==> src/rtl/morse_receiver.sv <==
// Keyed Morse receiver: synchronizes and debounces a key, times marks and gaps in
// Morse units, decodes each character to a letter index and its tone-player pattern.
module morse_receiver #(
    parameter int UNIT_CYCLES     = 50_000_000,
    parameter int DEBOUNCE_CYCLES = 1_000_000
) (
    input  logic        clk,
    input  logic        rst,
    input  logic        key,
    output logic        char_valid,
    output logic [4:0]  letter,
    output logic [16:0] code,
    output logic [2:0]  sym_cnt,
    output logic        err
);
    localparam int DB_W  = $clog2(DEBOUNCE_CYCLES + 1);
    localparam int CYC_W = $clog2(UNIT_CYCLES + 1);

    typedef enum logic [1:0] {IDLE = 2'd0, MARK = 2'd1, SPACE = 2'd2} state_t;

    // Symbols are stored first-symbol-in-bit0, 1 = dash; bits above the count stay 0.
    function automatic logic [4:0] decode_letter(input logic [2:0] cnt, input logic [3:0] syms);
        logic [4:0] l;
        case ({cnt, syms})
            {3'd2, 4'b0010}: l = 5'd0;   {3'd4, 4'b0001}: l = 5'd1;
            {3'd4, 4'b0101}: l = 5'd2;   {3'd3, 4'b0001}: l = 5'd3;
            {3'd1, 4'b0000}: l = 5'd4;   {3'd4, 4'b0100}: l = 5'd5;
            {3'd3, 4'b0011}: l = 5'd6;   {3'd4, 4'b0000}: l = 5'd7;
            {3'd2, 4'b0000}: l = 5'd8;   {3'd4, 4'b1110}: l = 5'd9;
            {3'd3, 4'b0101}: l = 5'd10;  {3'd4, 4'b0010}: l = 5'd11;
            {3'd2, 4'b0011}: l = 5'd12;  {3'd2, 4'b0001}: l = 5'd13;
            {3'd3, 4'b0111}: l = 5'd14;  {3'd4, 4'b0110}: l = 5'd15;
            {3'd4, 4'b1011}: l = 5'd16;  {3'd3, 4'b0010}: l = 5'd17;
            {3'd3, 4'b0000}: l = 5'd18;  {3'd1, 4'b0001}: l = 5'd19;
            {3'd3, 4'b0100}: l = 5'd20;  {3'd4, 4'b1000}: l = 5'd21;
            {3'd3, 4'b0110}: l = 5'd22;  {3'd4, 4'b1001}: l = 5'd23;
            {3'd4, 4'b1101}: l = 5'd24;  {3'd4, 4'b0011}: l = 5'd25;
            default:         l = 5'd31;
        endcase
        return l;
    endfunction

    function automatic logic [16:0] build_code(input logic [2:0] cnt, input logic [3:0] syms);
        logic [16:0] c;
        int          pos;
        c   = 17'd0;
        pos = 0;
        for (int i = 0; i < 4; i++) begin
            if (i < int'(cnt)) begin
                if (syms[i]) begin
                    c[pos]     = 1'b1;
                    c[pos + 1] = 1'b1;
                    c[pos + 2] = 1'b1;
                    pos        = pos + 4;
                end else begin
                    c[pos] = 1'b1;
                    pos    = pos + 2;
                end
            end else begin
                pos = pos;
            end
        end
        return c;
    endfunction

    state_t             state_q, state_d;
    logic               key_meta_q, key_meta_d, key_sync_q, key_sync_d;
    logic               kd_q, kd_d;
    logic [DB_W-1:0]    db_cnt_q, db_cnt_d;
    logic [CYC_W-1:0]   cyc_cnt_q, cyc_cnt_d, cyc_inc_s;
    logic [2:0]         unit_cnt_q, unit_cnt_d, unit_inc_s;
    logic [3:0]         syms_q, syms_d;
    logic [2:0]         sym_count_q, sym_count_d;
    logic               char_valid_q, char_valid_d, err_q, err_d;
    logic [4:0]         letter_q, letter_d, dec_letter_s;
    logic [16:0]        code_q, code_d;
    logic [2:0]         sym_cnt_q, sym_cnt_d;
    logic               rise_s, fall_s;

    // Next-state logic: synchronizer, debouncer, unit timebase, symbol FSM and emit.
    always_comb begin
        state_d      = state_q;
        key_meta_d   = key;
        key_sync_d   = key_meta_q;
        kd_d         = kd_q;
        db_cnt_d     = db_cnt_q;
        syms_d       = syms_q;
        sym_count_d  = sym_count_q;
        char_valid_d = 1'b0;
        letter_d     = letter_q;
        code_d       = code_q;
        sym_cnt_d    = sym_cnt_q;
        err_d        = err_q;
        dec_letter_s = decode_letter(sym_count_q, syms_q);

        if (key_sync_q != kd_q) begin
            if (db_cnt_q == DB_W'(DEBOUNCE_CYCLES - 1)) begin
                kd_d     = key_sync_q;
                db_cnt_d = '0;
            end else begin
                db_cnt_d = db_cnt_q + DB_W'(1);
            end
        end else begin
            db_cnt_d = '0;
        end
        rise_s = kd_d & ~kd_q;
        fall_s = ~kd_d & kd_q;

        // *_inc_s count the current cycle, so a mark of N cycles classifies as N/UNIT units.
        if (cyc_cnt_q == CYC_W'(UNIT_CYCLES - 1)) begin
            cyc_inc_s  = '0;
            unit_inc_s = (unit_cnt_q == 3'd7) ? 3'd7 : unit_cnt_q + 3'd1;
        end else begin
            cyc_inc_s  = cyc_cnt_q + CYC_W'(1);
            unit_inc_s = unit_cnt_q;
        end
        if (rise_s || fall_s) begin
            cyc_cnt_d  = '0;
            unit_cnt_d = 3'd0;
        end else begin
            cyc_cnt_d  = cyc_inc_s;
            unit_cnt_d = unit_inc_s;
        end

        case (state_q)
            IDLE: begin
                syms_d      = 4'd0;
                sym_count_d = 3'd0;
                if (rise_s) state_d = MARK;
                else        state_d = IDLE;
            end
            MARK: begin
                if (fall_s) begin
                    if (sym_count_q < 3'd4) syms_d[sym_count_q[1:0]] = (unit_inc_s >= 3'd2);
                    else                    syms_d = syms_q;
                    if (sym_count_q != 3'd5) sym_count_d = sym_count_q + 3'd1;
                    else                     sym_count_d = sym_count_q;
                    state_d = SPACE;
                end else begin
                    state_d = MARK;
                end
            end
            SPACE: begin
                // A press landing on the emit cycle starts the next character directly.
                if (unit_inc_s == 3'd3) begin
                    char_valid_d = 1'b1;
                    letter_d     = dec_letter_s;
                    err_d        = (dec_letter_s == 5'd31);
                    code_d       = (dec_letter_s == 5'd31) ? 17'd0 : build_code(sym_count_q, syms_q);
                    sym_cnt_d    = sym_count_q;
                    syms_d       = 4'd0;
                    sym_count_d  = 3'd0;
                    state_d      = rise_s ? MARK : IDLE;
                end else if (rise_s) begin
                    state_d = MARK;
                end else begin
                    state_d = SPACE;
                end
            end
            default: state_d = IDLE;
        endcase
    end

    // State and output registers with synchronous reset.
    always_ff @(posedge clk) begin
        if (rst) begin
            state_q      <= IDLE;
            key_meta_q   <= 1'b0;
            key_sync_q   <= 1'b0;
            kd_q         <= 1'b0;
            db_cnt_q     <= '0;
            cyc_cnt_q    <= '0;
            unit_cnt_q   <= 3'd0;
            syms_q       <= 4'd0;
            sym_count_q  <= 3'd0;
            char_valid_q <= 1'b0;
            letter_q     <= 5'd0;
            code_q       <= 17'd0;
            sym_cnt_q    <= 3'd0;
            err_q        <= 1'b0;
        end else begin
            state_q      <= state_d;
            key_meta_q   <= key_meta_d;
            key_sync_q   <= key_sync_d;
            kd_q         <= kd_d;
            db_cnt_q     <= db_cnt_d;
            cyc_cnt_q    <= cyc_cnt_d;
            unit_cnt_q   <= unit_cnt_d;
            syms_q       <= syms_d;
            sym_count_q  <= sym_count_d;
            char_valid_q <= char_valid_d;
            letter_q     <= letter_d;
            code_q       <= code_d;
            sym_cnt_q    <= sym_cnt_d;
            err_q        <= err_d;
        end
    end

    assign char_valid = char_valid_q;
    assign letter     = letter_q;
    assign code       = code_q;
    assign sym_cnt    = sym_cnt_q;
    assign err        = err_q;
endmodule

==> config.mk <==
export PLATFORM = ihp-sg13g2
export DESIGN_NAME = morse_receiver
export DESIGN_NICKNAME = d
export VERILOG_FILES = /design/src/rtl/morse_receiver.sv
export SDC_FILE = /design/constraint.sdc
export NUM_CORES = 1
export LEC_CHECK = 0
export BUFFER_PORTS_ARGS = -buffer_cell sg13g2_buf_2
export CORE_MARGIN = 17
export CORE_UTILIZATION = 65
export CTS_BUF_LIST = sg13g2_buf_8
export DETAILED_ROUTE_END_ITERATION = 12
export PLACE_DENSITY = 0.95
export SLEW_MARGIN = 20
export SYNTH_ARGS = -nofsm -noshare
export SYNTH_HDL_FRONTEND = slang
export SYNTH_SLANG_ARGS = --single-unit
export TNS_END_PERCENT = 100
==> constraint.sdc <==
create_clock -name clk -period 2.65 [get_ports clk]
set_clock_uncertainty 0.2 [all_clocks]
set_input_delay 0.1325 -clock clk [delete_from_list [all_inputs] [get_ports clk]]
set_output_delay 0.1325 -clock clk [all_outputs]
set_load 0.1 [all_outputs]
==> results of run 1 <==
-- report_power, final --
part | switching [mW] | internal (mW)
clock network | 0.339 | 0.482
registers | 0.00499 | 1.70
logic | 0.0595 | 0.0203
total | 0.403 | 2.21
-- cell usage in the layout, fill, tap and decap left out, drive strengths merged, types with 7 or more instances in the layout --
master,n
a22oi,10
nand2b,13
buf,77
xor2,30
nor4,8
inv,29
nor2,95
a21oi,37
tiehi,83
o21ai,31
nand3,22
and2,12
nor2b,13
dfrbpq,83
nand4,14
nand2,51
nor3,7
or2,9
xnor2,18
and4,8
-- worst max-delay path by stage --
stage / endpoint
floorplan: sym_count_q[0]$_SDFFE_PP0P_
global placement: sym_count_q[0]$_SDFFE_PP0P_
detailed placement: sym_count_q[0]$_SDFFE_PP0P_
CTS: sym_count_q[0]$_SDFFE_PP0P_
global route: sym_count_q[0]$_SDFFE_PP0P_
finish: sym_count_q[0]$_SDFFE_PP0P_
-- state kept, by name, summed over array words and instances, names as in the netlist, 3 cells and up --
name and count:
code 12, cyc_cnt_q 26, db_cnt_q 20, letter 5
sym_cnt 3, sym_count_q 3, syms_q 4, unit_cnt_q 3
-- through the flow --
| step | power, mW | hold WS [ps] | util (%) | cell area (µm²) | setup slack [ps] |
|---|---|---|---|---|---|
| finish | 2.609 | 58.28 | 77.13 | 9700 | 300.2 |
| detailed placement | 1.798 | 56.60 | 73.12 | 9195 | 389.8 |
| floorplan | 1.789 | 22.63 | - | 9217 | 858.2 |
| CTS | 2.618 | 65.62 | 77.13 | 9700 | 333.9 |
| global placement | 1.795 | 47.41 | 73.12 | 9195 | 572.6 |
| global route | 2.682 | 75.38 | 77.13 | 9700 | 153.1 |
-- final cells by class --
class	instances	area, µm²	share of cell area [%]
clock inverter	13	70.76	0.7295
multi-input combinational	404	3928	40.50
clock buffer	17	401.0	4.134
inverter	16	88.91	0.9166
sequential	83	4066	41.92
timing repair buffer	62	513.5	5.294
tie	87	631.4	6.510
-- metal layers --
| metal | up-vias | track usage [%] |
|---|---|---|
| Metal1 | 2063 | - |
| Metal4 | 16 | 0.2270 |
| Metal2 | 1784 | 24.00 |
| Metal3 | 152 | 13.37 |
| Metal5 | - | 0 |
-- cells by family (layout without fill, tap and decap cells) --
logic type             after synthesis  count (layout)  share of synthesized area (%)
AO/OA/AOI/OAI                       87              87                          9.912
XOR/XNOR                            48              48                          8.102
buffers and inverters               67             108                          6.878
flip-flops                          83              83                          47.28
multiplexers                         6               6                          1.266
other                                2              87                         0.1688
AND/OR/NAND/NOR                    263             263                          26.39
-- what timing repair did --
action	CTS	global route
hold buffers	2	0
setup buffers	0	0
endpoints found under the setup margin	0	0
endpoints found under the hold margin	6	0
-- worst max-delay path: stages (launching register included) --
cell	delay, ps
sg13g2_dfrbpq_1	220
sg13g2_and4_1	250
sg13g2_nand4_1	220
sg13g2_nor4_2	280
sg13g2_xor2_1	180
sg13g2_a221oi_1	550
sg13g2_mux2_1	290
sg13g2_nor2_2	50
==> impl_metrics.tcl, run 1 <==
set metrics [dict create \
    initial_core_util_pct 68.39 \
    min_period_over_period_pct 88.67 \
    worst_ep_required_time_ps 2550 \
    synth.avg_cell_area_um2 15.47 \
    insertion_delay_ps 230 \
    violations "max-fanout violations" \
    max_clock_freq_ghz 0.4256 \
    clkTransAtPathRegs_ps 30 \
    drv_fanout 1 \
    taps 0 \
    post_synth_inst_count 556 \
    timing.final.max_slew_violations 0 \
    design.die.area_um2 22210 \
    core.rowCount 29 \
    critical_path.endpoint_type "flop" \
    synth-seq-area-share_pct 47.28 \
    critPathMaxFanout 7 \
    finish.cell_count_without_fillers 682 \
    crit-reg2reg-launch "cyc_cnt_q[0]$_SDFF_PP0_" \
    run_status "finished with violations" \
    synth.top_cells.by_area "sg13g2_dfrbpq_1, sg13g2_nor2_1, sg13g2_xor2_1, sg13g2_nand2_1, sg13g2_a21oi_1" \
    fp.dieW_um 149.0 \
    vias_per_cell 5.887 \
    startpoint_type "flop" \
    ys_types 35 \
    postCtsResizedCells 0 \
    timing.reg2reg.setup_slack_ps 300 \
    cts_made_buffers 17 \
    tightest_slew_ps 613.3 \
    fin_tns_setup_ps 0 \
    crit_start "cyc_cnt_q[0]$_SDFF_PP0_" \
    final-setup-viol-count 0 \
    fillers 500 \
    slew_headroom_pct 75.54 \
    min_delay_path_depth 1 \
    track_usage_pct 9.097 \
    library_cell_used_as_clock_root_buffer "sg13g2_buf_8" \
    layout-drive-gt1-share_pct 6.891 \
    worst_ep_arrival_time_ps 2250 \
    place.detailed.instances 650 \
    endpoint_of_the_lowest_slack_register_to_register_path "sym_count_q[0]$_SDFFE_PP0P_" \
    grt_pass1_vias 3968 \
    period_minus_slack_ps 2350 \
    route.metal3.wl_um 5725 \
    cellLeakagePower_nw 236.3 \
    synth_ff_type "sg13g2_dfrbpq_1" \
    antenna_violations_before_repair 0 \
    maxUsedRoutingLayer "Metal5" \
    rsz0062_at_grt "no" \
    clock_tree_buf_depth 2 \
    hold_path_end "key_sync_q$_SDFF_PP0_" \
    drt_drc_violations_left 0 \
    port-buffer-count 25 \
    boundaryPins 30 \
    max_cap_violations 0 \
    grt_remaining_overflow 0 \
    routed_length_on_metal2_um 7784 \
    timing.setup.critical_path_class "reg -> reg" \
    hp-class "reg -> reg" \
    worstHoldStart "key_meta_q$_SDFF_PP0_" \
    synth_top_area_share_pct 47.28 \
    route.detailed.wl_per_inst_um 21.06 \
    ir_worst_vdd_v 0.004039 \
    postSynthRegisterBits 83 \
    global_route_wire_length_before_repair_um 23660 \
    core-area_um2 12580 \
    antenna_cells 0 \
    power.density_cell_area_nw_per_um2 269.0 \
    gpl.final_weighted_congestion 0.5586 \
    grt_start_max_net_pins 17 \
    ys_warn_count 1 \
    tritoncts_num_sinks 83 \
    detail-route-antenna-nets 0 \
    htree_levels 4 \
    cts_tree "built" \
    biggest_area_consumer_among_synthesized_cells "sg13g2_dfrbpq_1" \
    pre_repair_dr_iteration_count 4 \
    design.final.nets 674 \
    signed_area_change_from_the_synthesized_netlist_to_the_final_layout_pct 12.78 \
    drt_iter0_drc 347 \
    drt-total-wl_um 14370 \
    die_height_um 149.0 \
    netlist_area_um2 8600 \
    yosysMostFrequentCell "sg13g2_nor2_1" \
    hold_violations 0 \
    place.detailed.hpwl_um 10790 \
    total_vias_in_the_final_route 4015 \
    route.metal4.wl_um 734 \
    worst-r2r-cell-count 7 \
    synth.cells.most_frequent "sg13g2_nor2_1, sg13g2_dfrbpq_1, sg13g2_nand2_1" \
]
Power figures use the tool's default switching activity.
==> run 2: changes to the inputs <==
--- a/config.mk
+++ b/config.mk
@@ -7,10 +7,10 @@
 export LEC_CHECK = 0
 export BUFFER_PORTS_ARGS = -buffer_cell sg13g2_buf_2
 export CORE_MARGIN = 17
-export CORE_UTILIZATION = 65
+export CORE_UTILIZATION = 50
 export CTS_BUF_LIST = sg13g2_buf_8
 export DETAILED_ROUTE_END_ITERATION = 12
-export PLACE_DENSITY = 0.95
+export PLACE_DENSITY = 0.78
 export SLEW_MARGIN = 20
 export SYNTH_ARGS = -nofsm -noshare
 export SYNTH_HDL_FRONTEND = slang
==> impl_metrics.tcl, run 2 (same netlist as run 1, synthesis figures left out) <==
set metrics [dict create \
    tritoncts_num_sinks 83 \
    dpl-instance-area_um2 9188 \
    routed_length_on_metal2_um 8087 \
    track_usage_pct 7.240 \
    drt_drc_violations_left 0 \
    die_height_um 165.2 \
    grt_pass1_vias 3874 \
    core.rowCount 34 \
    fin_hold_ws_ps 58.72 \
    cts_tree "built" \
    hp-class "reg -> reg" \
    max_clock_freq_ghz 0.4415 \
    layout.area.seq_um2 4066 \
    boundaryPins 30 \
    layout-drive-gt1-share_pct 6.891 \
    timing.setup.critical_path_class "reg -> reg" \
    signed_area_change_from_the_synthesized_netlist_to_the_final_layout_pct 12.89 \
    hold_buffers 3 \
    endpoint_of_the_lowest_slack_register_to_register_path "sym_count_q[0]$_SDFFE_PP0P_" \
    initial_core_util_pct 51.25 \
    rsz0062_at_grt "no" \
    clkTransAtPathRegs_ps 30 \
    worst_ep_arrival_time_ps 2170 \
    mostFrequentLayoutCells "sg13g2_nor2_1, sg13g2_dfrbpq_1, sg13g2_tiehi" \
    critPathMaxFanout 7 \
    htree_levels 4 \
    min_period_over_period_pct 85.47 \
    route.metal4.wl_um 459 \
    design.die.area_um2 27270 \
    crit-reg2reg-launch "cyc_cnt_q[0]$_SDFF_PP0_" \
    cellLeakagePower_nw 476.7 \
    taps 0 \
    clock_tree_buf_depth 2 \
    drt-total-wl_um 13790 \
    drv_fanout 1 \
    place.detailed.hpwl_um 10270 \
    fp.dieW_um 165.2 \
    antenna_cells 0 \
    worstHoldStart "key_meta_q$_SDFF_PP0_" \
    p_total_mw 2.606 \
    global_route_wire_length_before_repair_um 23050 \
    layout.cell_area.non_filler_um2 9709 \
    tightest_slew_ps 610.6 \
    violations "max-fanout violations" \
    route.metal3.wl_um 5238 \
    startpoint_type "flop" \
    grt_remaining_overflow 0 \
    fillers 930 \
    worst-r2r-cell-count 7 \
    vias_per_cell 5.740 \
    layout_commonest_cell "sg13g2_nor2_1" \
    route.detailed.wl_per_inst_um 20.21 \
    critical_path.endpoint_type "flop" \
    postCtsResizedCells 0 \
    timing.final.max_slew_violations 0 \
    grt_start_max_net_pins 17 \
    period_minus_slack_ps 2265 \
    gpl.final_weighted_congestion 0.4651 \
    slew_headroom_pct 75.65 \
    hold_path_end "key_sync_q$_SDFF_PP0_" \
    timing.reg2reg.setup_slack_ps 380 \
    library_cell_used_as_clock_root_buffer "sg13g2_buf_8" \
    hold_violations 0 \
    worst_ep_required_time_ps 2560 \
    insertion_delay_ps 230 \
    fin_tns_setup_ps 0 \
    drt_iter0_drc 216 \
    total_vias_in_the_final_route 3915 \
    core-area_um2 16780 \
    pre_repair_dr_iteration_count 4 \
    final-setup-viol-count 0 \
    postCtsSetupBuffers 0 \
    maxUsedRoutingLayer "Metal4" \
    antenna_violations_before_repair 0 \
    largest_register_ffs 26 \
    detail-route-antenna-nets 0 \
    run_status "finished with violations" \
    final_core_utilization_pct 57.86 \
    power.density_cell_area_nw_per_um2 268.4 \
    ir_worst_vdd_v 0.003038 \
    design.final.nets 674 \
    min_delay_path_depth 1 \
    multiInputGateArea_um2 3928 \
    cts_made_buffers 17 \
    max_cap_violations 0 \
    largest-register "cyc_cnt_q" \
    port-buffer-count 25 \
]
run 2: changes by cell type in the layout (fill, tap and decap cells not counted):
cell	change
sg13g2_buf_1	-1
sg13g2_dlygate4sd3_1	+1
run 2: how the worst max path moves through the flow:
| stage | startpoint | to | slack (ps) | cells after the start |
|---|---|---|---|---|
| after floorplan | cyc_cnt_q[0]$_SDFF_PP0_ | sym_count_q[0]$_SDFFE_PP0P_ | 860 | 9 |
| after global placement | cyc_cnt_q[0]$_SDFF_PP0_ | sym_count_q[0]$_SDFFE_PP0P_ | 530 | 7 |
| after detailed placement | cyc_cnt_q[0]$_SDFF_PP0_ | sym_count_q[0]$_SDFFE_PP0P_ | 490 | 7 |
| final | cyc_cnt_q[0]$_SDFF_PP0_ | sym_count_q[0]$_SDFFE_PP0P_ | 380 | 7 |
| after CTS | cyc_cnt_q[0]$_SDFF_PP0_ | sym_count_q[0]$_SDFFE_PP0P_ | 420 | 7 |
| after global routing | cyc_cnt_q[0]$_SDFF_PP0_ | sym_count_q[0]$_SDFFE_PP0P_ | 250 | 7 |
run 2: area by class of cell:
cell class / instances / area share, %
sequential: 83 / 41.88
multi-input combinational: 404 / 40.46
tie: 87 / 6.503
timing repair buffer: 62 / 5.382
clock buffer: 17 / 4.130
inverter: 16 / 0.9157
clock inverter: 13 / 0.7288
run 2: per-layer routing:
metal	up-vias	GRT usage, %
Metal5	-	0
Metal4	0	0.1353
Metal3	101	9.969
Metal2	1747	20.05
Metal1	2067	-
run 2: power breakdown:
| group | switching [mW] | internal [mW] |
|---|---|---|
| sequential | 0.00516 | 1.70 |
| clock | 0.336 | 0.482 |
| combinational | 0.0583 | 0.0207 |
| total | 0.399 | 2.21 |
run 2: through the flow:
step | worst slack, ps | cells
global placement | 532.9 | 649
detailed placement | 489.1 | 649
finish | 385.0 | 682
global route | 249.8 | 682
floorplan | 858.2 | 641
CTS | 416.9 | 682
run 2: worst max-delay path, cell delays in order (launching register included):
cell             delay (ps)
sg13g2_dfrbpq_1         220
sg13g2_and4_1           240
sg13g2_nand4_1          200
sg13g2_nor4_2           250
sg13g2_xor2_1           160
sg13g2_a221oi_1         550
sg13g2_mux2_1           280
sg13g2_nor2_2            40
==> run 3: changes to the inputs <==
--- a/config.mk
+++ b/config.mk
@@ -7,10 +7,10 @@
 export LEC_CHECK = 0
 export BUFFER_PORTS_ARGS = -buffer_cell sg13g2_buf_2
 export CORE_MARGIN = 17
-export CORE_UTILIZATION = 50
+export CORE_UTILIZATION = 60
 export CTS_BUF_LIST = sg13g2_buf_8
 export DETAILED_ROUTE_END_ITERATION = 12
-export PLACE_DENSITY = 0.78
+export PLACE_DENSITY = 0.89
 export SLEW_MARGIN = 20
 export SYNTH_ARGS = -nofsm -noshare
 export SYNTH_HDL_FRONTEND = slang
==> impl_metrics.tcl, run 3 (same netlist as run 1, synthesis figures left out) <==
set metrics [dict create \
    run_status "finished with violations" \
    violations "max-fanout violations" \
    startpoint_type "flop" \
    grt_pass1_vias 3928 \
    finish.cell_count_without_fillers 681 \
    detail-route-antenna-nets 0 \
    hp-class "reg -> reg" \
    die_height_um 153.7 \
    vias_per_cell 5.724 \
    fin_tns_setup_ps 0 \
    antenna_cells 0 \
    route.detailed.wl_per_inst_um 20.07 \
    total_vias_in_the_final_route 3898 \
    pre_repair_dr_iteration_count 4 \
    mostFrequentLayoutCells "sg13g2_nor2_1, sg13g2_dfrbpq_1, sg13g2_tiehi" \
    drt_drc_violations_left 0 \
    grt_start_max_net_pins 17 \
    fp.dieW_um 153.7 \
    hold_buffers 2 \
    drt_iter0_drc 296 \
    max_clock_freq_ghz 0.4572 \
    crit-reg2reg-launch "cyc_cnt_q[0]$_SDFF_PP0_" \
    multiInputGateArea_um2 3928 \
    worst_ep_arrival_time_ps 2100 \
    design.final.nets 673 \
    min_period_over_period_pct 82.53 \
    core.rowCount 31 \
    grt_remaining_overflow 0 \
    place.detailed.hpwl_um 10400 \
    boundaryPins 30 \
    clock_tree_buf_depth 2 \
    critical_path.endpoint_type "flop" \
    hold_violations 0 \
    p_sw_mw 0.4018 \
    track_usage_pct 8.334 \
    taps 0 \
    layout.area.seq_um2 4066 \
    rsz0062_at_grt "no" \
    seq_power_share_pct 65.5 \
    timing.final.max_slew_violations 0 \
    insertion_delay_ps 230 \
    gpl.final_weighted_congestion 0.4613 \
    ir_worst_vdd_v 0.002708 \
    worst_ep_required_time_ps 2560 \
    htree_levels 4 \
    min_delay_path_depth 1 \
    timing.critical_path.slowest_stage_cell "sg13g2_a221oi_1" \
    power.density_cell_area_nw_per_um2 268.9 \
    layout_commonest_cell "sg13g2_nor2_1" \
    max_cap_violations 0 \
    port-buffer-count 25 \
    fillers 669 \
    worst-r2r-cell-count 7 \
    dpl-instance-area_um2 9192 \
    slew_headroom_pct 78.11 \
    initial_core_util_pct 61.65 \
    cts_tree "built" \
    power.share.switching_pct 15.41 \
    p_total_mw 2.607 \
    antenna_violations_before_repair 0 \
    worstHoldStart "key_meta_q$_SDFF_PP0_" \
    postCtsSetupBuffers 0 \
    drv_fanout 1 \
    drt-total-wl_um 13670 \
    power.internal_mw 2.205 \
    layout-drive-gt1-share_pct 7.195 \
    critPathMaxFanout 7 \
    clkTransAtPathRegs_ps 30 \
    largest_register_ffs 26 \
    signed_area_change_from_the_synthesized_netlist_to_the_final_layout_pct 12.74 \
    global_route_wire_length_before_repair_um 23270 \
    tritoncts_num_sinks 83 \
    tightest_slew_ps 548.8 \
    library_cell_used_as_clock_root_buffer "sg13g2_buf_8" \
    cellLeakagePower_nw 307.9 \
    critical_path.cell_chain "and4_1, nand4_1, nor4_2, xor2_1, a221oi_1, mux2_1, nor2_2" \
    timing.setup.critical_path_class "reg -> reg" \
    design.die.area_um2 23630 \
    postCtsResizedCells 0 \
    final-setup-viol-count 0 \
    layout.cell_area.non_filler_um2 9696 \
    period_minus_slack_ps 2187 \
    pwr-share-comb_pct 3.0 \
    largest-register "cyc_cnt_q" \
    cts_made_buffers 17 \
    place.detailed.instances 649 \
    crit_start "cyc_cnt_q[0]$_SDFF_PP0_" \
    cpPeakStageDelay_ps 500 \
    core-area_um2 13950 \
    clock_power_share_pct 31.5 \
]
[run 3: layout make-up]
cell class / count / area share (%)
inverters: 16 / 0.9169
clock inverters: 13 / 0.7298
clock buffers: 17 / 4.135
multi-input cells: 404 / 40.51
tie cells: 87 / 6.512
repair buffers: 61 / 5.258
flip-flops and latches: 83 / 41.93
[run 3: power groups by stage]
stage / Clock, mW / Combinational (mW) / Sequential (mW)
2_1_floorplan: 0 / 0.0651 / 1.72
3_3_place_gp: 0 / 0.0712 / 1.72
3_5_place_dp: 0 / 0.0722 / 1.73
4_1_cts: 0.839 / 0.0746 / 1.71
5_1_grt: 0.891 / 0.0871 / 1.71
6_report: 0.820 / 0.0781 / 1.71
[run 3: stage by stage]
step / hold WS [ps] / setup WS, ps / utilization [%]
floorplan: 22.63 / 858.2 / -
global placement: 50.12 / 554.1 / 65.89
detailed placement: 59.21 / 496.8 / 65.89
CTS: 69.96 / 463.5 / 69.51
global route: 76.97 / 330.9 / 69.51
finish: 64.63 / 462.8 / 69.51
[run 3: critical path, delay by kind of cell (launching register included)]
kind	cells	cell delay, ps
compound gates	1	500
xor+xnor	1	150
flops	1	220
mux	1	270
simple gates	4	720
[run 3: layer usage]
metal | track usage [%] | vias up | routed length (µm)
Metal5 | 0 | - | 19
Metal3 | 11.72 | 95 | 5243
Metal2 | 22.91 | 1730 | 7907
Metal1 | - | 2070 | -
Metal4 | 0.05795 | 3 | 498
[run 3: path summary, 6_finish.rpt]
path                            endpoint  slack (ps)
min reg2reg        key_sync_q$_SDFF_PP0_          60
max reg2reg  sym_count_q[0]$_SDFFE_PP0P_         460
max          sym_count_q[0]$_SDFFE_PP0P_         460
min                key_sync_q$_SDFF_PP0_          60
